[config.mk]
export PLATFORM = ihp-sg13g2
export DESIGN_NAME = spi_tx_fifo_framed
export DESIGN_NICKNAME = d
export VERILOG_FILES = /design/src/rtl/spi_tx_fifo_framed.sv
export SDC_FILE = /design/constraint.sdc
export NUM_CORES = 1
export LEC_CHECK = 0
export ABC_AREA = 1
export BUFFER_PORTS_ARGS = -buffer_cell sg13g2_buf_2
export CORE_ASPECT_RATIO = 0.75
export CORE_MARGIN = 25
export CORE_UTILIZATION = 55
export DETAILED_ROUTE_END_ITERATION = 7
export GPL_TIMING_DRIVEN = 0
export HOLD_SLACK_MARGIN = 0.1
export PLACE_DENSITY = 0.86
export SYNTH_ARGS = -nofsm -noshare
export SYNTH_HDL_FRONTEND = slang
export SYNTH_SLANG_ARGS = --single-unit
[constraint.sdc]
create_clock -name clk -period 2 [get_ports clk]
set_input_delay 0.2 -clock clk [delete_from_list [all_inputs] [get_ports clk]]
set_output_delay 0.2 -clock clk [all_outputs]
set_load 0.02 [all_outputs]
[src/rtl/spi_tx_fifo_framed.sv]
// Transmit FIFO feeding an SPI MOSI shifter, with automatic chip-select framing
// around BURST_LEN-word bursts (or shorter flushed frames) and level/overflow status.
module spi_tx_fifo_framed #(
   parameter int unsigned DSIZE     = 8,
   parameter int unsigned ASIZE     = 4,
   parameter int unsigned BURST_LEN = 4,
   parameter int unsigned AFULL_LVL = 12
) (
   input  logic             clk,
   input  logic             rst,
   input  logic [DSIZE-1:0] wdata,
   input  logic             data_av,
   input  logic             flush,
   input  logic             tx_ready,
   output logic [DSIZE-1:0] data_to_mosi,
   output logic             tx_valid,
   output logic             spi_cs,
   output logic             frame_done,
   output logic             w_full,
   output logic             w_almost_full,
   output logic             w_overflow,
   output logic [ASIZE:0]   level
);

   localparam int unsigned DEPTH = 2 ** ASIZE;
   localparam int unsigned LW    = ASIZE + 1;
   localparam logic [ASIZE:0] L_DEPTH = LW'(DEPTH);
   localparam logic [ASIZE:0] L_BURST = LW'(BURST_LEN);
   localparam logic [ASIZE:0] L_AFULL = LW'(AFULL_LVL);

   typedef enum logic [1:0] {IDLE, SETUP, XFER, HOLD} state_t;

   logic [DSIZE-1:0] r_mem [DEPTH];
   logic [ASIZE-1:0] r_wptr;
   logic [ASIZE-1:0] r_rptr;
   logic [ASIZE:0]   r_level;
   logic [ASIZE:0]   r_remain;
   state_t           r_state;
   logic             r_flush_pend;
   logic             r_overflow;
   logic             r_tx_valid;
   logic             r_spi_cs;
   logic             r_frame_done;
   logic [DSIZE-1:0] r_data;

   logic             w_wr;
   logic             w_pop;
   logic             w_start;

   // Write acceptance, pop and frame-start decisions, all on registered level
   always_comb begin
      w_wr    = data_av && (r_level != L_DEPTH);
      w_pop   = (r_state == SETUP) ||
                ((r_state == XFER) && r_tx_valid && tx_ready && (r_remain != '0));
      w_start = (r_state == IDLE) &&
                ((r_level >= L_BURST) || (r_flush_pend && (r_level != '0)));
   end

   always_ff @(posedge clk) begin
      if (w_wr) r_mem[r_wptr] <= wdata;
   end

   // Pointers, level and sticky/pending flags
   always_ff @(posedge clk) begin
      if (rst) begin
         r_wptr       <= '0;
         r_rptr       <= '0;
         r_level      <= '0;
         r_overflow   <= 1'b0;
         r_flush_pend <= 1'b0;
      end else begin
         if (w_wr)  r_wptr <= r_wptr + ASIZE'(1);
         if (w_pop) r_rptr <= r_rptr + ASIZE'(1);
         if (w_wr && !w_pop)      r_level <= r_level + LW'(1);
         else if (!w_wr && w_pop) r_level <= r_level - LW'(1);
         if (data_av && (r_level == L_DEPTH)) r_overflow <= 1'b1;
         // A new flush request wins over a clear in the same cycle
         if (flush)
            r_flush_pend <= 1'b1;
         else if (w_start || ((r_state == IDLE) && (r_level == '0)))
            r_flush_pend <= 1'b0;
      end
   end

   // Framing FSM; frame length is frozen when leaving IDLE
   always_ff @(posedge clk) begin
      if (rst) begin
         r_state      <= IDLE;
         r_remain     <= '0;
         r_data       <= '0;
         r_tx_valid   <= 1'b0;
         r_spi_cs     <= 1'b0;
         r_frame_done <= 1'b0;
      end else begin
         r_frame_done <= 1'b0;
         case (r_state)
            IDLE: begin
               if (w_start) begin
                  r_remain <= (r_level < L_BURST) ? r_level : L_BURST;
                  r_spi_cs <= 1'b1;
                  r_state  <= SETUP;
               end
            end
            SETUP: begin
               r_data     <= r_mem[r_rptr];
               r_remain   <= r_remain - LW'(1);
               r_tx_valid <= 1'b1;
               r_state    <= XFER;
            end
            XFER: begin
               if (r_tx_valid && tx_ready) begin
                  if (r_remain != '0) begin
                     r_data   <= r_mem[r_rptr];
                     r_remain <= r_remain - LW'(1);
                  end else begin
                     r_tx_valid <= 1'b0;
                     r_state    <= HOLD;
                  end
               end
            end
            HOLD: begin
               r_spi_cs     <= 1'b0;
               r_frame_done <= 1'b1;
               r_state      <= IDLE;
            end
            default: r_state <= IDLE;
         endcase
      end
   end

   assign data_to_mosi  = r_data;
   assign tx_valid      = r_tx_valid;
   assign spi_cs        = r_spi_cs;
   assign frame_done    = r_frame_done;
   assign w_full        = (r_level == L_DEPTH);
   assign w_almost_full = (r_level >= L_AFULL);
   assign w_overflow    = r_overflow;
   assign level         = r_level;

endmodule

After elaboration in Yosys (flattened, before gate mapping)
Memory sizes are Yosys's and may differ from the RTL's. A register that Yosys moved wholly into a read port is not among the register bits.
Cells that the tools add are included.
{"block": "totals", "ff_bits": 33, "n_memories": 1, "ramBits": 128, "output_inout_bits": 19, "input_bits": 13, "wordCells": 85}
{"block": "classes", "eq_ne": 9, "n_reduce_logical": 30, "muxes": 26, "n_addsub": 5, "magnitude_cmp": 3}
{"name": "r_mem", "depth": 16, "width": 8, "rd": 1, "rd_clocked_by_memory_dff": 1, "write_ports": 1, "line": "33", "rtl": "logic [DSIZE-1:0] r_mem [DEPTH];"}
{"cell": "two-way mux 5 bit", "n": 6}
{"cell": "two-way mux 8 bit", "n": 2}
{"cell": "one-hot mux 8 bit (2 select lines)", "n": 1}
{"cell": "one-hot mux 5 bit (3 select lines)", "n": 1}
{"cell": "logical AND 1 bit", "n": 11}
{"cell": "nonzero test 5 bit", "n": 2}
{"cell": "subtractor 5 x 1 -> 5 bit (second input constant)", "n": 2}
{"cell": "AND reduction 3 bit", "n": 3}
{"cell": "adder 4 x 1 -> 4 bit (second input constant)", "n": 2}
{"cell": "two-way mux 1 bit", "n": 8}
{"cell": "two-way mux 4 bit", "n": 2}
{"cell": "one-hot mux 2 bit (4 select lines)", "n": 1}
{"cell": "nonzero test 2 bit", "n": 4}
{"cell": "two-way mux 2 bit", "n": 3}
{"cell": "adder 5 x 1 -> 5 bit (second input constant)", "n": 1}
{"cell": "equality test 5 bit (second input constant)", "n": 1}
{"cell": "greater-or-equal comparator 5 x 3 -> 1 bit (second input constant)", "n": 1}
{"cell": "greater-or-equal comparator 5 x 4 -> 1 bit (second input constant)", "n": 1}
{"cell": "zero test 5 bit", "n": 1}
{"cell": "less-than comparator 5 x 3 -> 1 bit (second input constant)", "n": 1}
{"cell": "!= test 5 bit (second input constant)", "n": 1}
{"cell": "equality test 2 bit (second input constant)", "n": 2}
{"cell": "!= test 2 x 1 -> 1 bit (second input constant)", "n": 2}
{"cell": "!= test 2 bit (second input constant)", "n": 2}
{"cell": "other kinds (8)", "n": 12}

Logic depth before layout (Yosys ltp)
Gate-level depths: netlist of run 1.
{"block": "logic_depth", "depth_word": 8, "ltp_mapped": 12}

Worst setup path before layout of run 1
OpenSTA, ideal clock, no wires.
{"block": "synth_path", "path_kind": "register to register", "from": "register r_level[0] (netlist: level[0])", "to": "register r_level[4] (netlist: level[4])", "setup_slack_ps": 656, "setup_time_ps": 120, "path_buffers": 1, "stages_incl_launch_ff": 12, "t_arrival_ps": 1224, "synth_period_minus_slack_ps": 1344, "t_required_ps": 1880, "path_cell_list": "dfrbpq_1 -> buf_4 -> nand2b_1 -> nor3_2 -> nor2b_2 -> nor2b_2 -> nor2b_2 -> a21oi_2 -> nand2b_1 -> nand3_1 -> nand2_1 -> nor2_1"}
{"block": "synth_between", "elab_chain_cells": 5, "word_cells_on_any_way": 10, "classes_between": "add/sub: 2; eq/ne: 1; mux: 2; reduce/logical: 5"}
{"element": "start: declaration", "line": "36", "rtl": "logic [ASIZE:0] r_level;"}
{"element": "start signal: assignment", "line": "74", "rtl": "if (w_wr && !w_pop) r_level <= r_level + LW'(1);"}
{"element": "start signal: assignment", "line": "75", "rtl": "else if (!w_wr && w_pop) r_level <= r_level - LW'(1);"}
{"element": "parallel branches: the longest is 5 deep, another holds subtractor 5 x 1 -> 5 bit"}
Parallel ways; which one is timed is not known. The select of a mux whose other input is x is not followed.
A chain may end at the register's enable or synchronous reset.

==> results_dict.tcl, run 1 <==
set metrics [dict create \
    grt_usage_pct 9.69 \
    wl_metal3_um 15200 \
    cp_max_fo 8 \
    grt_pass1_wl_um 51100 \
    antenna_found_initial 0 \
    cp-start-kind "flip-flop" \
    rsz0062_at_grt "false" \
    clock-root-buffer "buf_8" \
    postCtsSetupBuffers 0 \
    drv_fanout 1 \
    run_status "complete, but fails checks" \
    drt-metal2-wl_um 15500 \
    initial_core_util_pct 57.1 \
    worst-endpoint-required_ns 2.23 \
    hold_viol 0 \
    gp_congestion 0.504 \
    tritoncts "done" \
    design_area_um2 18000 \
    crit_type "flip-flop to flip-flop" \
    routed_wl_um 33000 \
    hold_path.class "primary input to flip-flop" \
    num_vias 7364 \
    cts_buffers 49 \
    n_antenna_cell 0 \
    synthTopCellsByArea "dfrbpq_1 56%, o21ai_1 10%, nand2_1 7.6%" \
    clkSinkCount 165 \
    setup_tns_ns 0 \
    num-nets-final 1232 \
    arrival_ns 2.16 \
    finalCoreUtilization_pct 70.6 \
    netlist_instances 918 \
    synth.top_cell.area_share_pct 55.5 \
    period_minus_slack_ns 1.92 \
    critPathCaptureType "flip-flop" \
    tap_cells 0 \
    fmax_ghz 0.521 \
    syn_area_um2 14600 \
    grt_pass1_vias 7284 \
    wl_metal4_um 1770 \
    synth-seq-area-share_pct 55.5 \
    tightest_slew_ns 0.370 \
    powerDensity_nw_per_um2 610 \
    overflow 0 \
    die-area_um2 45400 \
    synth_seq_cells 165 \
    final_max_slew_viol_count 0 \
    die_w_um 238 \
    die_h_um 191 \
    ant_nets 0 \
    timing.hold.ws_ns 0.121 \
    ios 32 \
    h-tree-depth 5 \
    ctsLongestPathBuffers 3 \
    placedInstanceArea_um2 16400 \
    slew_headroom_pct 85.2 \
    ys_types 27 \
    maxCapViolCount 0 \
    wl_per_cell_um 27.0 \
    finalCritPeriodShare_pct 96.0 \
    drive_gt1_share_pct 11.0 \
    clock_latency_ns 0.37 \
    avgSynthCellArea_um2 15.9 \
    first_pass_iters 4 \
    io_buffers 31 \
    setup_violations 0 \
    viasPerCell 6.03 \
    synth_largest_area_cell "dfrbpq_1" \
    yosys_warnings 1 \
    synthToLayoutAreaGrowth_pct 23.6 \
    drc 0 \
    p_leak_nw 582 \
    path_clk_slew_ns 0.02 \
    fin_skew_ns 0.0116 \
    num_rows 36 \
    grt_max_degree 17 \
    vdd_drop_max_uv 8570 \
    core_area_um2 25500 \
    drt_iter0_markers 641 \
    violations "fanout limit" \
    hpwl_um 24400 \
]
-- power by group --
| part | total [W] | switching (W) | internal [W] |
|---|---|---|---|
| Sequential | 0.00545 | 0.000209 | 0.00525 |
| Combinational | 0.00202 | 0.00130 | 0.000720 |
| Clock | 0.00349 | 0.00112 | 0.00238 |
| Total | 0.0110 | 0.00263 | 0.00834 |
-- critical path: stages (launching register included) --
cell and delay [ns]:
dfrbpq_1 0.17, buf_1 0.15, inv_1 0.08, buf_1 0.14, buf_1 0.22, buf_1 0.18
buf_2 0.20, a21oi_1 0.09, o21ai_1 0.07, nand3_1 0.19, nand3_1 0.13, and2_1 0.12
a21oi_1 0.06
-- layer usage --
metal | up-vias | global-route usage [%] | part of all wire (%)
Metal5 | - | 0.443 | 1.5
Metal1 | 3616 | - | -
Metal4 | 28 | 0.432 | 5.4
Metal3 | 334 | 15.9 | 46
Metal2 | 3386 | 22.7 | 47
-- final cells by class --
| cell class | instances | area (um2) |
|---|---|---|
| Sequential cell | 165 | 8080 |
| Fill cell | 1174 | 7490 |
| Multi-Input combinational cell | 631 | 5560 |
| Clock buffer | 49 | 1500 |
| Tie cell | 165 | 1200 |
| Timing Repair Buffer | 86 | 711 |
| Buffer | 55 | 539 |
| Inverter | 66 | 367 |
| Clock inverter | 5 | 27.2 |
-- sequential cells by signal, summed over array words and instances, names as in the netlist, named ones only --
signal,count
tx_valid,1
data_to_mosi,8
w_overflow,1
r_flush_pend,1
frame_done,1
r_state,2
level,5
r_rptr,4
r_wptr,4
spi_cs,1
r_remain,5
r_mem,128
-- cell usage after synthesis --
cell type    n
nor2b_1      2
inv_4        1
nand2b_1    85
nand4_1      2
and2_1       7
nand3_1     98
nor3_1       9
nand2_2     19
nor2b_2      3
a221oi_1     2
o21ai_1    168
a21o_1       3
inv_1       64
a21oi_2      2
nand2_1    152
a22oi_1      3
dfrbpq_1   165
nor3_2       5
buf_4       19
buf_1       35
a21oi_1     45
nor2_2       1
tiehi        1
buf_2        1
xnor2_1      4
nor2_1      21
inv_2        1
-- cell usage in the layout (no fill, tap or decap), drive strengths merged --
cell and instances:
inv 71, nand2b 85, dlygate4sd3 3, nor2 22, xnor2 4, and2 7
nand4 2, nor3 14, nor2b 5, tiehi 165, a221oi 2, o21ai 168
dfrbpq 165, a21o 3, a21oi 47, nand2 171, a22oi 3, buf 187
nand3 98
-- cells by family (layout without fill, tap and decap cells) --
logic type	Yosys count	after routing	share of synthesized area (%)
xor+xnor	4	4	0.399
compound gates	223	223	14.2
other cells	1	165	0.0499
buf+inv	121	261	6.22
flops	165	165	55.5
simple gates	404	404	23.6
-- worst paths after layout --
path | start | cells past startpoint | slack [ns] | to
max reg2reg | flip-flop | 12 | 0.08 | data_to_mosi[5]
min | tx_ready | 5 | 0.12 | r_state[0]
max | flip-flop | 12 | 0.08 | data_to_mosi[5]
min reg2reg | r_rptr[3] | 1 | 0.28 | flip-flop
-- metrics by stage --
stage,instances,power [W],worst slack [ns]
3_3_place_gp,1113,0.00727,0.393
3_5_place_dp,1165,0.00743,0.136
2_1_floorplan,1082,0.00675,0.656
5_1_grt,1222,0.0114,0.0173
6_report,1222,0.0110,0.0794
4_1_cts,1222,0.0109,0.0741
-- repair_timing --
action | CTS | global route
resized for setup | 0 | 2
hold endpoints to repair | 3 | 0
hold buffers | 3 | 0
setup endpoints to repair | 0 | 3
No activity file was read; power rests on OpenSTA's default activity.
==> inputs of run 2 (changes only) <==
- GPL_TIMING_DRIVEN: 0 -> unset
==> run 2 against run 1 <==
The flow still finishes with violations (fanout limit). Clock skew increased by 0.013 ns. Power decreased by 1.3%. Setup slack improved by 0.15 ns. Register-to-register slack improved by 0.15 ns. Sequential power increased by 0.7%. First-iteration DRC count decreased by 33%. Maximum frequency increased by 8.8%. Clock-buffer cell count unchanged. Largest power group unchanged.
==> results_dict.tcl, run 2 (synthesis gave the netlist of run 1 again) <==
set metrics [dict create \
    run_status "complete, but fails checks" \
    violations "fanout limit" \
    gp_congestion 0.501 \
    setup_tns_ns 0 \
    tightest_slew_ns 0.367 \
    synthToLayoutAreaGrowth_pct 22.6 \
    vdd_drop_max_uv 15700 \
    die_h_um 191 \
    ctsLongestPathBuffers 3 \
    wl_metal3_um 12900 \
    critPathCapture "level[4]" \
    drt-metal2-wl_um 14300 \
    postCtsSetupBuffers 0 \
    fin_skew_ns 0.0247 \
    path_clk_slew_ns 0.03 \
    maxCapViolCount 0 \
    postCtsHoldBufs 8 \
    die-area_um2 45400 \
    reg2reg_to "level[4]" \
    arrival_ns 2.03 \
    hold_path_depth 3 \
    cts_buffers 49 \
    drive_gt1_share_pct 9.41 \
    p_leak_nw 601 \
    clock_latency_ns 0.38 \
    num-nets-final 1222 \
    worst-endpoint-required_ns 2.26 \
    dp_cells 1148 \
    wl_per_cell_um 23.5 \
    layout_commonest_cell "o21ai_1" \
    cp-start-kind "flip-flop" \
    drt_iter0_markers 428 \
    tritoncts "done" \
    wl_metal4_um 1360 \
    final_cells 1212 \
    top_layer "Metal5" \
    grt_pass1_wl_um 45200 \
    largest-register "r_mem" \
    viasPerCell 5.74 \
    r2r_slack_ns 0.23 \
    hold_path.class "primary input to flip-flop" \
    io_buffers 31 \
    clkSinkCount 165 \
    antenna_found_initial 0 \
    critPathCaptureType "flip-flop" \
    hold_viol 0 \
    tap_cells 0 \
    hpwl_um 20900 \
    grt_pass1_vias 6898 \
    h-tree-depth 5 \
    overflow 0 \
    setup_violations 0 \
    core_area_um2 25500 \
    drc 0 \
    reg2reg_from "r_remain[1]" \
    cts_resized 0 \
    period_minus_slack_ns 1.77 \
    powerDensity_nw_per_um2 607 \
    grt_usage_pct 8.38 \
    first_pass_iters 5 \
    finalCritPeriodShare_pct 88.3 \
    ios 32 \
    critPathLaunch "r_remain[1]" \
    routed_wl_um 28500 \
    path_cells "nor2_2 > nand4_1 > nand3_1 > nand2_2 > buf_1 > nor2b_2 > inv_2 > nand2_2 > buf_1 > inv_1 > a21oi_2 > nand3_1 > nand2_1 > nor2_1" \
    ant_nets 0 \
    slew_headroom_pct 85.4 \
    num_vias 6955 \
    mostFrequentLayoutCells "168 x o21ai_1, 165 x dfrbpq_1, 165 x tiehi" \
    n_antenna_cell 0 \
    die_w_um 238 \
    clock-root-buffer "buf_8" \
    num_rows 36 \
    crit_type "flip-flop to flip-flop" \
    final_max_slew_viol_count 0 \
    fmax_ghz 0.566 \
    grt_max_degree 17 \
    cp_max_fo 7 \
    critPathSlowestCell "nand4_1" \
    reg2reg_depth 14 \
    hold_start "wdata[3]" \
    cpPeakStageDelay_ns 0.23 \
    largest_register_ffs 128 \
    rsz0062_at_grt "false" \
    fillCellCount 1131 \
    initial_core_util_pct 57.1 \
    drv_fanout 1 \
]
## run 2: area by class of cell
type                            instances  area [um2]  area share (%)
Clock inverter                          5        27.2           0.153
Timing Repair Buffer                  131        1100            6.17
Tie cell                              165        1200            6.71
Clock buffer                           49        1500            8.43
Sequential cell                       165        8080            45.3
Inverter                               66         367            2.05
Multi-Input combinational cell        631        5560            31.2
## run 2: worst min path at each step
stage	slack (ns)	to
floorplan	0.26	flip-flop
detailed placement	0.28	r_mem[10][0]
finish	0.16	r_mem[1][3]
CTS	0.10	r_mem[3][5]
global route	0.13	r_mem[1][3]
global placement	0.27	flip-flop
## run 2: per-layer routing
metal   track usage, %  vias up
Metal4          0.0864        8
Metal3            13.8      260
Metal5               0        -
Metal2            20.4     3098
Metal1               -     3589
## run 2: metrics by stage
stage          total power (W)  setup WS (ns)  instance area [um2]  hold slack (ns)  util (%)
3_5_place_dp           0.00732          0.365                16100            0.279      63.4
2_1_floorplan          0.00675          0.656                15700            0.257         -
6_report                0.0108          0.234                17800            0.157      70.0
5_1_grt                 0.0112         0.0679                17800            0.133      70.0
4_1_cts                 0.0108          0.307                17800            0.104      69.9
3_3_place_gp           0.00723          0.470                16100            0.269      63.4
## run 2: report_power, final
part           internal [W]  switching (W)
clock network       0.00238        0.00108
logic              0.000693        0.00120
registers           0.00525       0.000238
## run 2: critical path, delay by kind of cell, from the launching register on
family	cells	cell delay [ns]
simple gates	9	0.92
buf+inv	4	0.44
flops	1	0.20
compound gates	1	0.08
==> inputs of run 3 (changes only) <==
- CTS_CLUSTER_DIAMETER: unset -> 30
- SLEW_MARGIN: unset -> 20
- clock period: 2 -> 1.8 ns (I/O delays scaled with it)
==> run 3 against run 2 <==
The run still ends with fanout limit unresolved. Register-to-register slack hardly changed. Combinational power up 13%. Hold slack got worse by 0.0029 ns. Die area unchanged. First-iteration DRC count shrank 1.9%. Setup slack worse by 0.0061 ns. Critical path depth stayed put. Critical path type is now primary input to flip-flop. Largest cell class unchanged. Highest routed layer unchanged.
==> results_dict.tcl, run 3 (synthesis gave the netlist of run 1 again) <==
set metrics [dict create \
    tritoncts "done" \
    initial_core_util_pct 57.1 \
    cts_resized 0 \
    setup_tns_ns 0 \
    fin_skew_ns 0.00666 \
    synthToLayoutAreaGrowth_pct 22.8 \
    viasPerCell 5.76 \
    drv_fanout 1 \
    cp-start-kind "primary input" \
    cts_buffers 49 \
    critPathLaunch "tx_ready" \
    mostFrequentLayoutCells "168 x o21ai_1, 165 x dfrbpq_1, 165 x tiehi" \
    wl_metal3_um 13300 \
    critPathCaptureType "flip-flop" \
    setup_violations 0 \
    tightest_slew_ns 0.346 \
    grt_max_degree 17 \
    p_leak_nw 586 \
    wl_metal4_um 1410 \
    grt_pass1_vias 7206 \
    core_area_um2 25500 \
    antenna_found_initial 0 \
    design_area_um2 17900 \
    slew_headroom_pct 86.2 \
    drt-metal2-wl_um 14700 \
    cpPeakStageDelay_ns 0.34 \
    arrival_ns 1.80 \
    die_w_um 238 \
    die_h_um 191 \
    r2r_slack_ns 0.24 \
    overflow 0 \
    routed_wl_um 29500 \
    clock_latency_ns 0.37 \
    path_clk_slew_ns 0.03 \
    hold_viol 0 \
    drc 0 \
    worst-endpoint-required_ns 2.03 \
    wl_per_cell_um 24.3 \
    multi_input_area_um2 5560 \
    num_vias 6982 \
    cp_max_fo 7 \
    postCtsSetupBuffers 0 \
    tap_cells 0 \
    hpwl_um 21300 \
    hold_start "wdata[3]" \
    place_ws_ns 0.291 \
    reg2reg_from "r_remain[0]" \
    drive_gt1_share_pct 9.81 \
    n_antenna_cell 0 \
    gp_congestion 0.501 \
    maxCapViolCount 0 \
    die-area_um2 45400 \
    crit_family "simple AND/OR/NAND/NOR gates" \
    num-nets-final 1223 \
    critPathSlowestCell "dlygate4sd3_1" \
    ctsLongestPathBuffers 3 \
    largest-register "r_mem" \
    finalWorstSetupSlack_ns 0.228 \
    fmax_ghz 0.636 \
    grt_pass1_wl_um 46600 \
    ant_nets 0 \
    clock-root-buffer "buf_8" \
    drt_iter0_markers 420 \
    fillCellCount 1184 \
    first_pass_iters 5 \
    clkSinkCount 165 \
    vdd_drop_max_uv 26500 \
    placedInstanceArea_um2 16200 \
    cp_num_buf_inv 5 \
    final_max_slew_viol_count 0 \
    seqCellArea_um2 8080 \
    crit_type "primary input to flip-flop" \
    run_status "complete, but fails checks" \
    io_buffers 31 \
    rsz0062_at_grt "false" \
    violations "fanout limit" \
    grt_usage_pct 8.57 \
    finalCritPeriodShare_pct 87.3 \
    h-tree-depth 5 \
    ios 32 \
    dp_cells 1149 \
    largest_register_ffs 128 \
    path_cells "dlygate4sd3_1 > buf_2 > nand2_1 > nor2_1 > nand3_1 > nand2_2 > inv_1 > nor2b_1 > nand2_1 > inv_1 > nand2_1 > inv_1 > o21ai_1 > a21oi_1" \
    layout_commonest_cell "o21ai_1" \
    powerDensity_nw_per_um2 676 \
    num_rows 36 \
    period_minus_slack_ns 1.57 \
    hold_path.class "primary input to flip-flop" \
    final_cells 1213 \
]
[run 3: cell count changes in the layout (fill, tap and decap cells not counted), sizes merged]
cell | before | now
buf | 170 | 171
[run 3: report_power, final]
| group | internal (W) | total (W) | switching [W] |
|---|---|---|---|
| sequential | 0.00583 | 0.00609 | 0.000260 |
| clock | 0.00264 | 0.00385 | 0.00121 |
| combinational | 0.000787 | 0.00213 | 0.00134 |
| total | 0.00926 | 0.0121 | 0.00281 |
[run 3: area by class of cell]
| cell class | instances | share of cell area, % |
|---|---|---|
| clock buffer | 49 | 8.42 |
| clock inverter | 5 | 0.152 |
| inverter | 66 | 2.05 |
| multi-input combinational | 631 | 31.1 |
| sequential | 165 | 45.2 |
| tie | 165 | 6.70 |
| timing repair buffer | 132 | 6.34 |
[run 3: layer usage]
metal | part of all wire (%) | track usage (%)
Metal2 | 50 | 20.4
Metal3 | 45 | 14.2
Metal4 | 4.8 | 0.374
Metal5 | 0.014 | 0
[run 3: repair_timing]
action                                  in CTS  in global routing
endpoints found under the setup margin       0                  0
hold endpoints to repair                    20                  0
hold buffers                                10                  0
[run 3: through the flow]
stage / power, W / util, % / hold slack (ns)
floorplan: 0.00750 / - / 0.257
global placement: 0.00807 / 63.5 / 0.270
detailed placement: 0.00815 / 63.5 / 0.279
CTS: 0.0120 / 70.1 / 0.121
global route: 0.0125 / 70.1 / 0.134
finish: 0.0121 / 70.1 / 0.154
[run 3: worst paths after layout]
check	to	cells after the start
max	flip-flop	14
min	r_mem[6][3]	3
max reg2reg	level[4]	11
min reg2reg	r_mem[10][1]	2
[run 3: worst reg2reg max path, stage delays in order (launching register included)]
cell and delay, ns:
dfrbpq_1 0.20, nor2_2 0.10, nand4_1 0.20, nand3_1 0.14, nand2_2 0.14, nor2b_2 0.16
nor2b_2 0.07, a21oi_2 0.14, nand2b_1 0.13, nand3_1 0.09, nand2_1 0.04, nor2_1 0.04
